### src/rtl/tmds_multi_encoder_if.sv
// Parallel pixel-side bus of the N-channel TMDS encoder: mode, per-channel payload and symbols.
// Streaming bus: one symbol in and one symbol out on every pixclk cycle, with no valid/ready or backpressure.
interface tmds_multi_encoder_if #(
    parameter int NUM_CH = 3
);
    logic [2:0]          mode;
    logic [8*NUM_CH-1:0] vd;
    logic [2*NUM_CH-1:0] cd;
    logic [4*NUM_CH-1:0] aux;
    logic [10*NUM_CH-1:0] tmds;

    modport master (output mode, vd, cd, aux, input tmds);
    modport slave  (input mode, vd, cd, aux, output tmds);
endinterface

### src/rtl/tmds_multi_encoder.sv
// N-channel TMDS encoder (control, 8b/10b video, guard bands, TERC4) with two register stages
// and an independent running disparity per channel.
module tmds_multi_encoder #(
    parameter int NUM_CH = 3,
    parameter int DISP_W = 5
) (
    input  logic pixclk,
    input  logic rst,
    tmds_multi_encoder_if.slave bus
);
    typedef enum logic [2:0] {
        MODE_CTRL  = 3'd0,
        MODE_VIDEO = 3'd1,
        MODE_VGB   = 3'd2,
        MODE_TERC4 = 3'd3,
        MODE_DGB   = 3'd4
    } mode_t;

    typedef logic signed [DISP_W-1:0] disp_t;

    localparam logic [9:0] SYM_CTRL0 = 10'h354;
    localparam disp_t DISP_ZERO = disp_t'(0);
    localparam disp_t DISP_TWO  = disp_t'(2);

    // Transition-minimising stage: XOR/XNOR chain, bit 8 flags the XOR variant.
    function automatic logic [8:0] min_transition(input logic [7:0] d);
        int n1;
        logic use_xnor;
        logic [8:0] q;
        n1 = $countones(d);
        use_xnor = (n1 > 4) || (n1 == 4 && !d[0]);
        q = '0;
        q[0] = d[0];
        for (int i = 1; i < 8; i++) begin
            q[i] = use_xnor ? ~(q[i-1] ^ d[i]) : (q[i-1] ^ d[i]);
        end
        q[8] = ~use_xnor;
        return q;
    endfunction

    function automatic logic [9:0] ctrl_sym(input logic [1:0] c);
        logic [9:0] s;
        case (c)
            2'b00:   s = 10'h354;
            2'b01:   s = 10'h0AB;
            2'b10:   s = 10'h154;
            default: s = 10'h2AB;
        endcase
        return s;
    endfunction

    function automatic logic [9:0] terc4_sym(input logic [3:0] a);
        logic [9:0] s;
        case (a)
            4'h0: s = 10'h29C;  4'h1: s = 10'h263;  4'h2: s = 10'h2E4;  4'h3: s = 10'h2E2;
            4'h4: s = 10'h171;  4'h5: s = 10'h11E;  4'h6: s = 10'h18E;  4'h7: s = 10'h13C;
            4'h8: s = 10'h2CC;  4'h9: s = 10'h139;  4'hA: s = 10'h19C;  4'hB: s = 10'h2C6;
            4'hC: s = 10'h28E;  4'hD: s = 10'h271;  4'hE: s = 10'h163;  default: s = 10'h2C3;
        endcase
        return s;
    endfunction

    // DC-balancing stage: returns {symbol, updated disparity}.
    function automatic logic [DISP_W+9:0] video_enc(input logic [8:0] qm, input disp_t d);
        int n1;
        disp_t bal;
        disp_t dn;
        logic [9:0] sym;
        n1 = $countones(qm[7:0]);
        bal = disp_t'(2 * n1 - 8);
        if (d == DISP_ZERO || bal == DISP_ZERO) begin
            if (qm[8]) begin
                sym = {2'b01, qm[7:0]};
                dn  = d + bal;
            end else begin
                sym = {2'b10, ~qm[7:0]};
                dn  = d - bal;
            end
        end else if (d[DISP_W-1] == bal[DISP_W-1]) begin
            sym = {1'b1, qm[8], ~qm[7:0]};
            dn  = d - bal + (qm[8] ? DISP_TWO : DISP_ZERO);
        end else begin
            sym = {1'b0, qm[8], qm[7:0]};
            dn  = d + bal - (qm[8] ? DISP_ZERO : DISP_TWO);
        end
        return {sym, dn};
    endfunction

    mode_t in_mode;
    mode_t s1_mode;
    logic [8:0] s1_qm  [NUM_CH];
    logic [1:0] s1_cd  [NUM_CH];
    logic [3:0] s1_aux [NUM_CH];

    logic [9:0] sym_next  [NUM_CH];
    disp_t      disp_next [NUM_CH];
    disp_t      disp      [NUM_CH];
    logic [10*NUM_CH-1:0] tmds_q;

    // Reserved mode codes collapse to CTRL before they reach the pipeline.
    always_comb begin
        case (bus.mode)
            3'd1:    in_mode = MODE_VIDEO;
            3'd2:    in_mode = MODE_VGB;
            3'd3:    in_mode = MODE_TERC4;
            3'd4:    in_mode = MODE_DGB;
            default: in_mode = MODE_CTRL;
        endcase
    end

    always_ff @(posedge pixclk) begin
        if (rst) begin
            s1_mode <= MODE_CTRL;
            for (int c = 0; c < NUM_CH; c++) begin
                s1_qm[c]  <= '0;
                s1_cd[c]  <= '0;
                s1_aux[c] <= '0;
            end
        end else begin
            s1_mode <= in_mode;
            for (int c = 0; c < NUM_CH; c++) begin
                s1_qm[c]  <= min_transition(bus.vd[8*c +: 8]);
                s1_cd[c]  <= bus.cd[2*c +: 2];
                s1_aux[c] <= bus.aux[4*c +: 4];
            end
        end
    end

    // Every non-video symbol clears the disparity so the next video period starts balanced.
    always_comb begin
        for (int c = 0; c < NUM_CH; c++) begin
            sym_next[c]  = SYM_CTRL0;
            disp_next[c] = DISP_ZERO;
            case (s1_mode)
                MODE_VIDEO: {sym_next[c], disp_next[c]} = video_enc(s1_qm[c], disp[c]);
                MODE_VGB:   sym_next[c] = (c % 3 == 1) ? 10'h133 : 10'h2CC;
                MODE_TERC4: sym_next[c] = terc4_sym(s1_aux[c]);
                MODE_DGB:   sym_next[c] = (c == 0) ? terc4_sym(s1_aux[0]) : 10'h133;
                default:    sym_next[c] = ctrl_sym(s1_cd[c]);
            endcase
        end
    end

    always_ff @(posedge pixclk) begin
        if (rst) begin
            for (int c = 0; c < NUM_CH; c++) begin
                tmds_q[10*c +: 10] <= SYM_CTRL0;
                disp[c]            <= DISP_ZERO;
            end
        end else begin
            for (int c = 0; c < NUM_CH; c++) begin
                tmds_q[10*c +: 10] <= sym_next[c];
                disp[c]            <= disp_next[c];
            end
        end
    end

    assign bus.tmds = tmds_q;

endmodule

### src/flat_wrapper.sv
// flat-port wrapper written by rule: the top's interface ports become plain ports
module tmds_multi_encoder_flat 
#(
    parameter int NUM_CH = 3,
    parameter int DISP_W = 5
)
  (pixclk, rst, bus_mode, bus_vd, bus_cd, bus_aux, bus_tmds);
  tmds_multi_encoder_if #(.NUM_CH(NUM_CH)) bus_i ();
  input  logic pixclk;
  input  logic rst;
  input wire logic [$bits(bus_i.mode)-1:0] bus_mode;
  input wire logic [$bits(bus_i.vd)-1:0] bus_vd;
  input wire logic [$bits(bus_i.cd)-1:0] bus_cd;
  input wire logic [$bits(bus_i.aux)-1:0] bus_aux;
  output wire logic [$bits(bus_i.tmds)-1:0] bus_tmds;
  assign bus_i.mode = bus_mode;
  assign bus_i.vd = bus_vd;
  assign bus_i.cd = bus_cd;
  assign bus_i.aux = bus_aux;
  assign bus_tmds = bus_i.tmds;
  tmds_multi_encoder #(.NUM_CH(NUM_CH), .DISP_W(DISP_W)) u_core (.pixclk(pixclk), .rst(rst), .bus(bus_i));
endmodule
### config.mk
export PLATFORM = ihp-sg13g2
export DESIGN_NAME = tmds_multi_encoder_flat
export DESIGN_NICKNAME = d
export VERILOG_FILES = /design/src/rtl/tmds_multi_encoder_if.sv /design/src/rtl/tmds_multi_encoder.sv /design/src/flat_wrapper.sv
export SDC_FILE = /design/constraint.sdc
export NUM_CORES = 1
export LEC_CHECK = 0
export ABC_AREA = 0
export BUFFER_PORTS_ARGS = -buffer_cell sg13g2_buf_2
export CAP_MARGIN = 25
export CORE_MARGIN = 18
export CORE_UTILIZATION = 51
export DETAILED_ROUTE_END_ITERATION = 16
export PLACE_DENSITY = 0.69
export SYNTH_ARGS = -nofsm -noshare
export SYNTH_HDL_FRONTEND = slang
export SYNTH_SLANG_ARGS = --single-unit
export TNS_END_PERCENT = 5
### constraint.sdc
create_clock -name pixclk -period 7.2 [get_ports pixclk]
set_clock_uncertainty 0.2 [all_clocks]
set_input_delay 0.72 -clock pixclk [delete_from_list [all_inputs] [get_ports pixclk]]
set_output_delay 0.72 -clock pixclk [all_outputs]
set_load 0.005 [all_outputs]
---- Yosys cells after proc, flatten, opt, wreduce, memory -nomap -nowiden ----
Memory sizes are Yosys's and may differ from the RTL's.
Index checks and enable logic that the tools add are counted.
operators by class
  multiplexer cells ....................... 70
  bitwise logic cells ..................... 60
  eq/ne operators ......................... 20
  order comparisons ....................... 3
  reductions and logical operators ........ 22
  add/sub/neg operators ................... 57
operators with widths
  kind                                                  count
  adder 32 bit                                          9
  one-hot mux 10 bit (3 select lines)                   4
  == test 32 x 4 -> 1 bit (second input constant)       3
  > comparator 32 x 4 -> 1 bit (second input constant)  3
  2-to-1 mux 10 bit                                     9
  one-hot mux 10 bit (4 select lines)                   2
  2-to-1 mux 5 bit                                      15
  adder 1 x 1 -> 2 bit                                  24
  adder 4 bit                                           9
  adder 5 bit                                           6
  zero test 5 bit                                       6
  subtractor 5 bit                                      6
  2-to-1 mux 9 bit                                      3
  2-to-1 mux 1 bit                                      24
  NOT 1 bit                                             24
  NOT 8 bit                                             3
  XOR 1 bit                                             21
  2-to-1 mux 2 bit                                      9
  subtractor 5 bit (second input constant)              3
  == test 3 x 2 -> 1 bit (second input constant)        4
  2-to-1 mux 4 bit                                      3
  bitwise OR 1 bit                                      12
  one-hot mux 3 bit (4 select lines)                    1
  == test 2 x 1 -> 1 bit (second input constant)        3
  9 further kinds                                       26
word-level totals
  output and inout bits ................... 30
  flip-flop bits (word level) ............. 33
  ROM bits ................................ 640
  logic and storage cells ................. 242
  bits in writable memories ............... 60
  memories ................................ 8
  input port bits ......................... 47
memory list
  name             words  width  rd ports  clocked after Yosys merged registers in  write ports  RTL line                  source
  (no name shown)  16     10     1         0                                        0            tmds_multi_encoder.sv:54  case (a)
  (no name shown)  16     10     1         0                                        0            tmds_multi_encoder.sv:54
  (no name shown)  16     10     1         0                                        0            tmds_multi_encoder.sv:54
  (no name shown)  16     10     1         0                                        0            tmds_multi_encoder.sv:54
  u_core.s1_qm     3      9      3         0                                        3            tmds_multi_encoder.sv:91  logic [8:0] s1_qm [NUM_CH];
  u_core.disp      3      5      3         0                                        3            tmds_multi_encoder.sv:97  disp_t disp [NUM_CH];
  +2 memories      --     --     --        --                                       --           --

---- Longest topological paths before layout ----
Gate-level depths: netlist (run 1).
  depth after elaboration ................. 26
  gate-level depth with buffers ........... 17
  mapped depth without buffers ............ 11

---- Worst setup path after synthesis (run 1) ----
Ideal clock, no wire load.
  path type ............................... in2reg
  start ................................... input bus_vd[0]
  end ..................................... memory u_core.s1_qm[0][7]
  stages .................................. 11
  required time ........................... 6.876 ns
  setup time .............................. 0.124 ns
  buffers on the path ..................... 1
  slack ................................... 4.662 ns
  arrival time ............................ 2.214 ns
  path through ............................ buf_1 > xnor2_1 > xor2_1 > xnor2_1 > nand2b_1 > a21oi_1 > a21oi_1 > a22oi_1 > nor3_2 > xnor2_1 > nor2_1
RTL lines
  element             RTL line                  source
  start: declaration  flat_wrapper.sv:12        input wire logic [$bits(bus_i.vd)-1:0] bus_vd;
  end: declaration    tmds_multi_encoder.sv:91

==> metrics.yaml, run 1 <==
status: "finished, violations left"
violations: "fanout limit"
grt_pass1_vias: 7838
clock_sinks: 90
nFillCells: 1647
diodes: 0
synth.most_common_cell: "o21ai_1"
yosysWarnings: 5
synth_flop_cell: "dfrbpq_1"
coreArea_um2: 28300
dp.final_hpwl_mm: 22.2
hold-worst-slack_ns: 0.265
overflow: 0
wl_per_cell_um: 21.6
grt_pass1_wl_mm: 45.5
metal3_wirelength_mm: 13.1
drv_fanout: 1
grt_max_degree: 17
fmax_ghz: 0.346
avgSynthCellArea_um2: 12.8
antenna_found_initial: 0
max-vdd-ir-drop_uv: 4300
drt_wl_total_mm: 28.2
final_layout_size_suffix_gt1_share_pct: 7.43
synthTopCellsByCount: "o21ai_1, nor2_1, a21oi_1, nand2_1, buf_1"
leakagePower_nw: 807
cts-root-buf: "buf_8"
path_class: "reg2reg"
cts_buffers: 17
hp-class: "reg2reg"
start_util_pct: 52.5
wl_metal4_um: 859
arrival_ns: 2.87
power.density_nw_per_um2: 139
gp_congestion: 0.523
vias: 7914
syn_area_um2: 14900
end_kind: "flop"
synth_seq_area_share_pct: 29.6
final_max_slew_viol_count: 0
die_h_um: 207
cts_setup_buffers: 0
ctsHoldBuffers: 0
clockBufferDepth: 2
drtIter0Drc: 465
drt-vias-per-instance: 6.06
ys_top_cells_by_area: "dfrbpq_1, xnor2_1, o21ai_1"
wl_metal2_mm: 14.2
cts_resized: 0
cp_max_fo: 8
drc: 0
setup_violations: 0
maxCapViolCount: 0
start_kind: "flop"
min_period_over_period_pct: 40.2
yosysTopAreaCell: "dfrbpq_1"
placementRows: 44
firstDrtPassIters: 4
htree_levels: 4
hold_violations: 0
clk_transition_reported_paths_ns: 0.03
io_buffers: 76
rsz0062_at_grt: "no"
finalSetupTns_ns: 0
io_pins: 77
final_nets: 1348
cts_tree: "built"
antenna_left: 0
slew_headroom_pct: 82.4
required_ns: 7.17
dieArea_um2: 42800
grtUsageTotal_pct: 8.88
die_w_um: 207
syn_inst: 1163
layout_min_cycle_time_ns: 2.89
ys_ff_latch: 90
ys_types: 33
area_growth_syn_to_layout_pct: 11.1
nWellTaps: 0
worstMarginPinSlew_ns: 0.440
yosysTopAreaCellShare_pct: 29.6
clk_latency_ns: 0.30
[cells by family after synthesis]
group,Yosys count,share of synthesized area [%]
and+or+nand+nor,454,26.7
AOI/OAI and AO/OA,313,21.4
buffers and inverters,168,8.55
xor gates and xnor gates,124,12.1
DFF,90,29.6
muxes,13,1.60
other,1,0.0488
[worst max-delay path: stages, from the launching register on]
cell	delay, ns
dfrbpq_1	0.24
buf_1	0.21
xor2_1	0.24
xnor2_1	0.29
nand2_1	0.12
o21ai_1	0.34
o21ai_1	0.23
and4_1	0.16
a21oi_1	0.23
buf_1	0.22
xnor2_1	0.10
a221oi_1	0.14
nor2_1	0.05
[area by class of cell]
type	count	area, um2	area share (%)
Multi-Input combinational cell	904	9200	55.6
Sequential cell	90	4410	26.7
Timing Repair Buffer	151	1230	7.46
Clock buffer	17	749	4.53
Tie cell	90	653	3.95
Inverter	47	256	1.55
Clock inverter	6	32.7	0.198
[where the power goes]
group | switching, mW | internal, mW
registers | 0.0424 | 0.744
clock network | 0.159 | 0.335
logic | 0.602 | 0.418
total | 0.803 | 1.50
[path summary, 6_finish.rpt]
path | slack [ns] | to | from | cells after the start
max | 4.31 | u_core.bus.tmds[10] | u_core.s1_qm[0][15] | 12
min | 0.27 | u_core.bus.tmds[6] | u_core.s1_qm[0][6] | 3
max reg2reg | 4.31 | u_core.bus.tmds[10] | u_core.s1_qm[0][15] | 12
min reg2reg | 0.27 | u_core.bus.tmds[6] | u_core.s1_qm[0][6] | 3
[stage by stage]
step | std cells | total power [mW] | instance area (um2) | worst slack [ns] | utilization, %
finish | 1305 | 2.30 | 16500 | 4.31 | 58.3
global route | 1305 | 2.45 | 16500 | 3.95 | 58.3
floorplan | 1252 | 1.65 | 15500 | 4.66 | -
global placement | 1282 | 1.78 | 15700 | 4.43 | 55.6
detailed placement | 1282 | 1.80 | 15700 | 4.35 | 55.6
CTS | 1305 | 2.30 | 16500 | 4.33 | 58.3
[routing by layer]
layer | vias to the layer above | GRT usage [%] | part of all wire, %
Metal4 | 12 | 0.208 | 3.0
Metal2 | 3497 | 20.7 | 50
Metal5 | - | 0 | 0.28
Metal1 | 4225 | - | -
Metal3 | 180 | 15.2 | 46
[state kept, by name (all words and copies together), names as in the netlist]
| signal | count |
|---|---|
| u_core.bus.tmds | 30 |
| u_core.disp | 12 |
| u_core.s1_aux | 12 |
| u_core.s1_cd | 6 |
| u_core.s1_mode | 3 |
| u_core.s1_qm | 27 |
[cells in the final DEF (no fill, tap or decap), drive strengths merged]
cell	netlist	routed
a21o	19	19
a21oi	105	105
a221oi	41	41
a22oi	23	23
and2	37	37
and3	9	9
and4	4	4
buf	121	168
dfrbpq	90	90
inv	47	53
mux2	13	13
nand2	97	97
nand2b	28	28
nand3	37	37
nand3b	9	9
nand4	12	12
nor2	113	113
nor2b	39	39
nor3	22	22
nor4	12	12
o21ai	125	125
or2	14	14
or3	9	9
or4	12	12
tiehi	1	90
xnor2	87	87
xor2	37	37
Power figures use the tool's default switching activity.
==> run 2: changes to the inputs <==
--- a/config.mk
+++ b/config.mk
@@ -5,13 +5,13 @@
 export SDC_FILE = /design/constraint.sdc
 export NUM_CORES = 1
 export LEC_CHECK = 0
-export ABC_AREA = 0
+export ABC_AREA = 1
 export BUFFER_PORTS_ARGS = -buffer_cell sg13g2_buf_2
 export CAP_MARGIN = 25
 export CORE_MARGIN = 18
 export CORE_UTILIZATION = 51
 export DETAILED_ROUTE_END_ITERATION = 16
-export PLACE_DENSITY = 0.69
+export PLACE_DENSITY = 0.7
 export SYNTH_ARGS = -nofsm -noshare
 export SYNTH_HDL_FRONTEND = slang
 export SYNTH_SLANG_ARGS = --single-unit
==> constraint.sdc (replaced) <==
create_clock -name pixclk -period 2.7 [get_ports pixclk]
set_clock_uncertainty 0.2 [all_clocks]
set_input_delay 0.27 -clock pixclk [delete_from_list [all_inputs] [get_ports pixclk]]
set_output_delay 0.27 -clock pixclk [all_outputs]
set_load 0.005 [all_outputs]
==> run 2 against run 1 <==
Against the previous run: the run still ends with fanout limit unresolved; flip-flop and latch count did not move; clock-buffer cell count did not move; setup slack got worse by 4.1 ns; sequential share of layout area rose by 2.8 points; synthesized area fell by 17%; combinational power rose to 2.6 times the previous value; global-route usage fell by 0.29 points; largest cell class unchanged.
==> metrics.yaml, run 2 <==
pwr-share-comb_pct: 43.6  # was 44.3%
clk_transition_reported_paths_ns: 0.03  # about the same
dp.final_hpwl_mm: 18.6  # was 22.2 mm
metal3_wirelength_mm: 10.1  # was 13.1 mm
synth.most_common_cell: "nand2_1"  # was o21ai_1
p_sw_share_pct: 34.8  # was 34.9%
path_class: "reg2reg"  # unchanged
io_pins: 77  # unchanged
finalSetupTns_ns: 0  # unchanged
final_common_cell: "nand2_1"  # was o21ai_1
ys_ff_latch: 90  # unchanged
wl_per_cell_um: 19.2  # was 21.6 um
vias: 6370  # was 7,914
max-vdd-ir-drop_uv: 7420  # was 4300 uV
grtUsageTotal_pct: 8.59  # was 8.88%
clockBufferDepth: 2  # unchanged
start_kind: "flop"  # unchanged
firstDrtPassIters: 4  # unchanged
die_w_um: 192  # was 207 um
violations: "fanout limit"  # unchanged
antenna_found_initial: 0  # unchanged
cts_tree: "built"  # unchanged
synthTopCellsByCount: "nand2_1, nor2_1, inv_1, dfrbpq_1, nand3_1"  # was o21ai_1, nor2_1, a21oi_1, nand2_1, buf_1
status: "finished, violations left"  # unchanged
gp_congestion: 0.523  # about the same
synth_seq_area_share_pct: 35.7  # was 29.6%
pwr-share-clk_pct: 21.8  # was 21.5%
yosysTopAreaCellShare_pct: 35.7  # was 29.6%
avgSynthCellArea_um2: 12.6  # was 12.8 um2
end_kind: "flop"  # unchanged
overflow: 0  # unchanged
layout_common_cells: "nand2_1, nor2_1, inv_1, dfrbpq_1, tiehi"  # was o21ai_1, nor2_1, a21oi_1, nand2_1
cts-root-buf: "buf_8"  # unchanged
largest_reg_flops: 30  # unchanged
min_period_over_period_pct: 92.9  # was 40.2%
arrival_ns: 2.48  # was 2.87 ns
slew_headroom_pct: 81.6  # was 82.4%
cp_max_fo: 7  # was 8
leakagePower_nw: 604  # was 807 nW
wl_metal2_mm: 12.5  # was 14.2 mm
ys_types: 30  # was 33
nWellTaps: 0  # unchanged
hold-worst-slack_ns: 0.0629  # was 0.265 ns
io_buffers: 76  # unchanged
drtIter0Drc: 298  # was 465
synth_flop_cell: "dfrbpq_1"  # unchanged
fmax_ghz: 0.399  # was 0.346 GHz
drv_fanout: 1  # unchanged
coreArea_um2: 23400  # was 28,300 um2
drt_wl_total_mm: 22.9  # was 28.2 mm
yosysWarnings: 5  # unchanged
required_ns: 2.67  # was 7.17 ns
grt_pass1_wl_mm: 37.4  # was 45.5 mm
syn_area_um2: 12300  # was 14,900 um2
wl_metal4_um: 353  # was 859 um
dieArea_um2: 36700  # was 42,800 um2
syn_inst: 977  # was 1,163
htree_levels: 4  # unchanged
p_int_mw: 3.90  # was 1.50 mW
antenna_left: 0  # unchanged
grt_pass1_vias: 6561  # was 7,838
min_from: "rst"  # was u_core.s1_qm[0][6]
diodes: 0  # unchanged
drc: 0  # unchanged
switchingPower_mw: 2.08  # was 0.803 mW
final_max_slew_viol_count: 0  # unchanged
final_nets: 1237  # was 1,348
placementRows: 40  # was 44
cts_buffers: 17  # unchanged
hp-class: "in2reg"  # was reg2reg
power_frac_seq_pct: 34.5  # was 34.2%
area_growth_syn_to_layout_pct: 21.1  # was 11.1%
grt_max_degree: 17  # unchanged
rsz0062_at_grt: "no"  # unchanged
power.density_nw_per_um2: 399  # was 139 nW/um2
worstMarginPinSlew_ns: 0.460  # was 0.440 ns
drt-vias-per-instance: 5.34  # was 6.06
crit_start: "u_core.s1_qm[0][24]"  # was u_core.s1_qm[0][15]
die_h_um: 192  # was 207 um
ys_top_cells_by_area: "dfrbpq_1, nand2_1, xnor2_1"  # was dfrbpq_1, xnor2_1, o21ai_1
regToRegStartpoint: "u_core.s1_qm[0][24]"  # was u_core.s1_qm[0][15]
hold_violations: 0  # unchanged
clk_latency_ns: 0.30  # about the same
start_util_pct: 52.7  # was 52.5%
layout_min_cycle_time_ns: 2.51  # was 2.89 ns
setup_violations: 0  # unchanged
maxCapViolCount: 0  # unchanged
yosysTopAreaCell: "dfrbpq_1"  # unchanged
cts_resized: 0  # unchanged
clock_sinks: 90  # unchanged
nFillCells: 1283  # was 1,647
final_layout_size_suffix_gt1_share_pct: 12.2  # was 7.43%
run 2: changes by cell type in the layout (fill, tap and decap cells not counted), sizes merged, moves of 32 or more:
cell | before | now
a21oi | 105 | 64
a221oi | 41 | 4
buf | 168 | 116
dlygate4sd3 | 0 | 32
inv | 53 | 114
nand2 | 97 | 188
nand3 | 37 | 81
o21ai | 125 | 68
run 2: metrics by stage:
stage / instances / util, % / power (mW) / instance area [um2] / setup slack (ns)
6_report: 1194 / 63.8 / 5.98 / 15000 / 0.192
5_1_grt: 1194 / 63.8 / 6.38 / 15000 / 0.0374
3_3_place_gp: 1139 / 58.2 / 4.58 / 13700 / 0.299
3_5_place_dp: 1139 / 58.2 / 4.62 / 13700 / 0.232
4_1_cts: 1194 / 63.8 / 5.99 / 15000 / 0.221
2_1_floorplan: 1066 / - / 4.16 / 13000 / 0.762
run 2: critical path, stage by stage, from the launching register on:
cell      delay, ns
dfrbpq_1       0.22
nand2_1        0.10
xnor2_1        0.18
xor2_1         0.16
nand2_1        0.10
nand2_2        0.06
nand2b_1       0.08
nand3_1        0.16
xnor2_1        0.29
inv_4          0.09
o21ai_1        0.39
buf_8          0.19
nand2_1        0.05
nand3_1        0.05
nand3_1        0.07
run 2: kinds of logic after synthesis:
| kind of cell | after synthesis | synth area share (%) |
|---|---|---|
| xor+xnor | 100 | 11.8 |
| compound gates | 146 | 11.4 |
| other cells | 1 | 0.0588 |
| buf+inv | 134 | 6.67 |
| flops | 90 | 35.7 |
| simple gates | 506 | 34.4 |
run 2: final timing paths:
path / end / slack [ns] / cells after the start
worst min register to register: u_core.bus.tmds[29] / 0.12 / 2
worst max-delay path: u_core.bus.tmds[24] / 0.19 / 14
worst min-delay path: u_core.bus.tmds[7] / 0.06 / 4
worst max register to register: u_core.bus.tmds[24] / 0.19 / 14
run 2: repair_timing:
item / CTS / global route
hold buffers: 32 / 0
endpoints found under the hold margin: 31 / 0
endpoints found under the setup margin: 0 / 0
setup buffers: 0 / 0
run 2: routing by layer:
metal | GRT usage [%] | share of wire, % | up-vias
Metal1 | - | - | 3544
Metal2 | 21.3 | 54 | 2754
Metal3 | 13.9 | 44 | 70
Metal4 | 0 | 1.5 | 2
Metal5 | 0 | 0.061 | -
run 2: power by group through the flow:
stage	registers [mW]	clock network (mW)	logic, mW
global route	2.08	1.40	2.91
CTS	2.07	1.34	2.58
floorplan	2.05	0	2.12
global placement	2.08	0	2.50
finish	2.06	1.31	2.61
detailed placement	2.08	0	2.54
run 2: area by class of cell:
type / count / area, um2 / area share, %
multi-input cells: 752 / 7110 / 47.5
flip-flops and latches: 90 / 4410 / 29.5
repair buffers: 131 / 1400 / 9.33
clock buffers: 17 / 749 / 5.01
tie cells: 90 / 653 / 4.37
inverters: 108 / 611 / 4.09
clock inverters: 6 / 32.7 / 0.218
==> run 3: changes to the inputs <==
--- a/config.mk
+++ b/config.mk
@@ -5,13 +5,13 @@
 export SDC_FILE = /design/constraint.sdc
 export NUM_CORES = 1
 export LEC_CHECK = 0
-export ABC_AREA = 1
+export ABC_AREA = 0
 export BUFFER_PORTS_ARGS = -buffer_cell sg13g2_buf_2
 export CAP_MARGIN = 25
 export CORE_MARGIN = 18
 export CORE_UTILIZATION = 51
 export DETAILED_ROUTE_END_ITERATION = 16
-export PLACE_DENSITY = 0.7
+export PLACE_DENSITY = 0.69
 export SYNTH_ARGS = -nofsm -noshare
 export SYNTH_HDL_FRONTEND = slang
 export SYNTH_SLANG_ARGS = --single-unit
==> run 3 against run 2 <==
Against the previous run: the run still ends with fanout limit unresolved; sequential share of layout area decreased by 3.6 points; cell count is 12% higher; register-to-register slack lost 0.05 ns; design area grew 14%; critical endpoint is now u_core.disp[0][8]; largest power group unchanged.
==> metrics.yaml, run 3 (synthesized netlist as in run 1, its figures left out) <==
status: "finished, violations left"  # unchanged
violations: "fanout limit"  # unchanged
wl_per_cell_um: 21.2  # was 19.2 um
end_kind: "flop"  # unchanged
pwr-share-clk_pct: 21.2  # was 21.8%
cts_buffers: 17  # unchanged
placementRows: 44  # was 40
htree_levels: 4  # unchanged
layout_min_cycle_time_ns: 2.55  # was 2.51 ns
final_common_cell: "o21ai_1"  # was nand2_1
slew_headroom_pct: 85.0  # was 81.6%
p_sw_share_pct: 34.9  # was 34.8%
setup_violations: 0  # unchanged
final_nets: 1385  # was 1,237
finalSetupTns_ns: 0  # unchanged
io_pins: 77  # unchanged
vias: 7998  # was 6,370
cp_max_fo: 8  # was 7
drtIter0Drc: 436  # was 298
power.density_nw_per_um2: 364  # was 399 nW/um2
rsz0062_at_grt: "yes"  # was no
drt_wl_total_mm: 28.5  # was 22.9 mm
coreArea_um2: 28300  # was 23,400 um2
fmax_ghz: 0.392  # was 0.399 GHz
finalInstanceArea_um2: 17100  # was 15,000 um2
grt_pass1_wl_mm: 45.9  # was 37.4 mm
drc: 0  # unchanged
start_util_pct: 52.5  # was 52.7%
layout_common_cells: "o21ai_1, nor2_1, a21oi_1, nand2_1"  # was nand2_1, nor2_1, inv_1, dfrbpq_1, tiehi
antenna_found_initial: 0  # unchanged
pwr-share-comb_pct: 44.8  # was 43.6%
antenna_left: 0  # unchanged
path_class: "reg2reg"  # unchanged
hold_violations: 0  # unchanged
worstMarginPinSlew_ns: 0.376  # was 0.460 ns
diodes: 0  # unchanged
drt-vias-per-instance: 5.96  # was 5.34
die_w_um: 207  # was 192 um
final_max_slew_viol_count: 0  # unchanged
clockBufferDepth: 2  # unchanged
power_frac_seq_pct: 33.9  # was 34.5%
clock_sinks: 90  # unchanged
clk_transition_reported_paths_ns: 0.03  # about the same
hold-worst-slack_ns: 0.0200  # was 0.0629 ns
io_buffers: 76  # unchanged
grtUsageTotal_pct: 9.03  # was 8.59%
overflow: 0  # unchanged
hp-class: "in2reg"  # unchanged
dpl_cell_area_um2: 15800  # was 13,700 um2
nWellTaps: 0  # unchanged
firstDrtPassIters: 4  # unchanged
dieArea_um2: 42800  # was 36,700 um2
largest_reg_flops: 30  # unchanged
start_kind: "flop"  # unchanged
clk_latency_ns: 0.30  # about the same
grt_max_degree: 17  # unchanged
nFillCells: 1602  # was 1,283
min_period_over_period_pct: 94.6  # was 92.9%
post-place-ws_ns: 0.181  # was 0.232 ns
grt_pass1_vias: 8039  # was 6,561
drv_fanout: 1  # unchanged
area_growth_syn_to_layout_pct: 14.6  # was 21.1%
arrival_ns: 2.54  # was 2.48 ns
cts_tree: "built"  # unchanged
required_ns: 2.69  # was 2.67 ns
dp.final_hpwl_mm: 22.5  # was 18.6 mm
gp_congestion: 0.518  # was 0.523
leakagePower_nw: 784  # was 604 nW
maxCapViolCount: 0  # unchanged
worst_slack_ns: 0.146  # was 0.192 ns
final_layout_size_suffix_gt1_share_pct: 7.82  # was 12.2%
max-vdd-ir-drop_uv: 26800  # was 7420 uV
p_int_mw: 4.05  # was 3.90 mW
cts-root-buf: "buf_8"  # unchanged
switchingPower_mw: 2.17  # was 2.08 mW
die_h_um: 207  # was 192 um
-- run 3: metrics by stage --
stage | utilization, % | instances | total power [mW]
floorplan | - | 1252 | 4.40
global placement | 55.9 | 1293 | 4.82
detailed placement | 55.9 | 1293 | 4.83
CTS | 60.1 | 1342 | 6.20
global route | 60.2 | 1342 | 6.61
finish | 60.2 | 1342 | 6.22
-- run 3: worst paths after layout --
| check | to | slack (ns) | cells past startpoint | startpoint |
|---|---|---|---|---|
| worst max-delay path | u_core.disp[0][8] | 0.15 | 12 | u_core.s1_qm[0][11] |
| worst min-delay path | u_core.s1_qm[0][4] | 0.02 | 3 | bus_vd[4] |
| worst max register to register | u_core.disp[0][8] | 0.15 | 12 | u_core.s1_qm[0][11] |
| worst min register to register | u_core.bus.tmds[26] | 0.24 | 3 | u_core.s1_aux[0][10] |
-- run 3: layout make-up --
cell class              instances  area [um2]  share of cell area (%)
multi-input cells             904        9210                    54.0
inverters                      47         256                    1.50
repair buffers                188        1750                    10.2
flip-flops and latches         90        4410                    25.8
tie cells                      90         653                    3.83
clock inverters                 6        32.7                   0.191
clock buffers                  17         749                    4.39
-- run 3: repair_timing --
action	4_1_cts	5_1_grt
hold buffers	26	0
resized for setup	0	3
endpoints found under the hold margin	24	0
setup endpoints to repair	0	17
setup buffers	0	0
-- run 3: worst max-delay path: stages (launching register included) --
cell	delay [ns]
dfrbpq_1	0.25
buf_2	0.13
xnor2_1	0.10
xnor2_1	0.15
xnor2_1	0.27
a21o_1	0.23
a221oi_1	0.11
or4_1	0.29
mux2_1	0.18
xor2_1	0.12
a221oi_1	0.19
xnor2_1	0.13
and2_1	0.09
-- run 3: layer usage --
layer	GRT usage [%]	up-vias	wire length, um
Metal5	0	-	16
Metal4	0.0833	7	742
Metal3	15.3	153	13300
Metal2	21.3	3542	14500
Metal1	-	4296	-
-- run 3: power groups by stage --
stage               clock network [mW]  registers (mW)  logic [mW]
global placement                     0            2.12        2.70
global route                      1.40            2.13        3.08
finish                            1.32            2.11        2.79
floorplan                            0            2.03        2.37
detailed placement                   0            2.13        2.71
CTS                               1.35            2.11        2.74
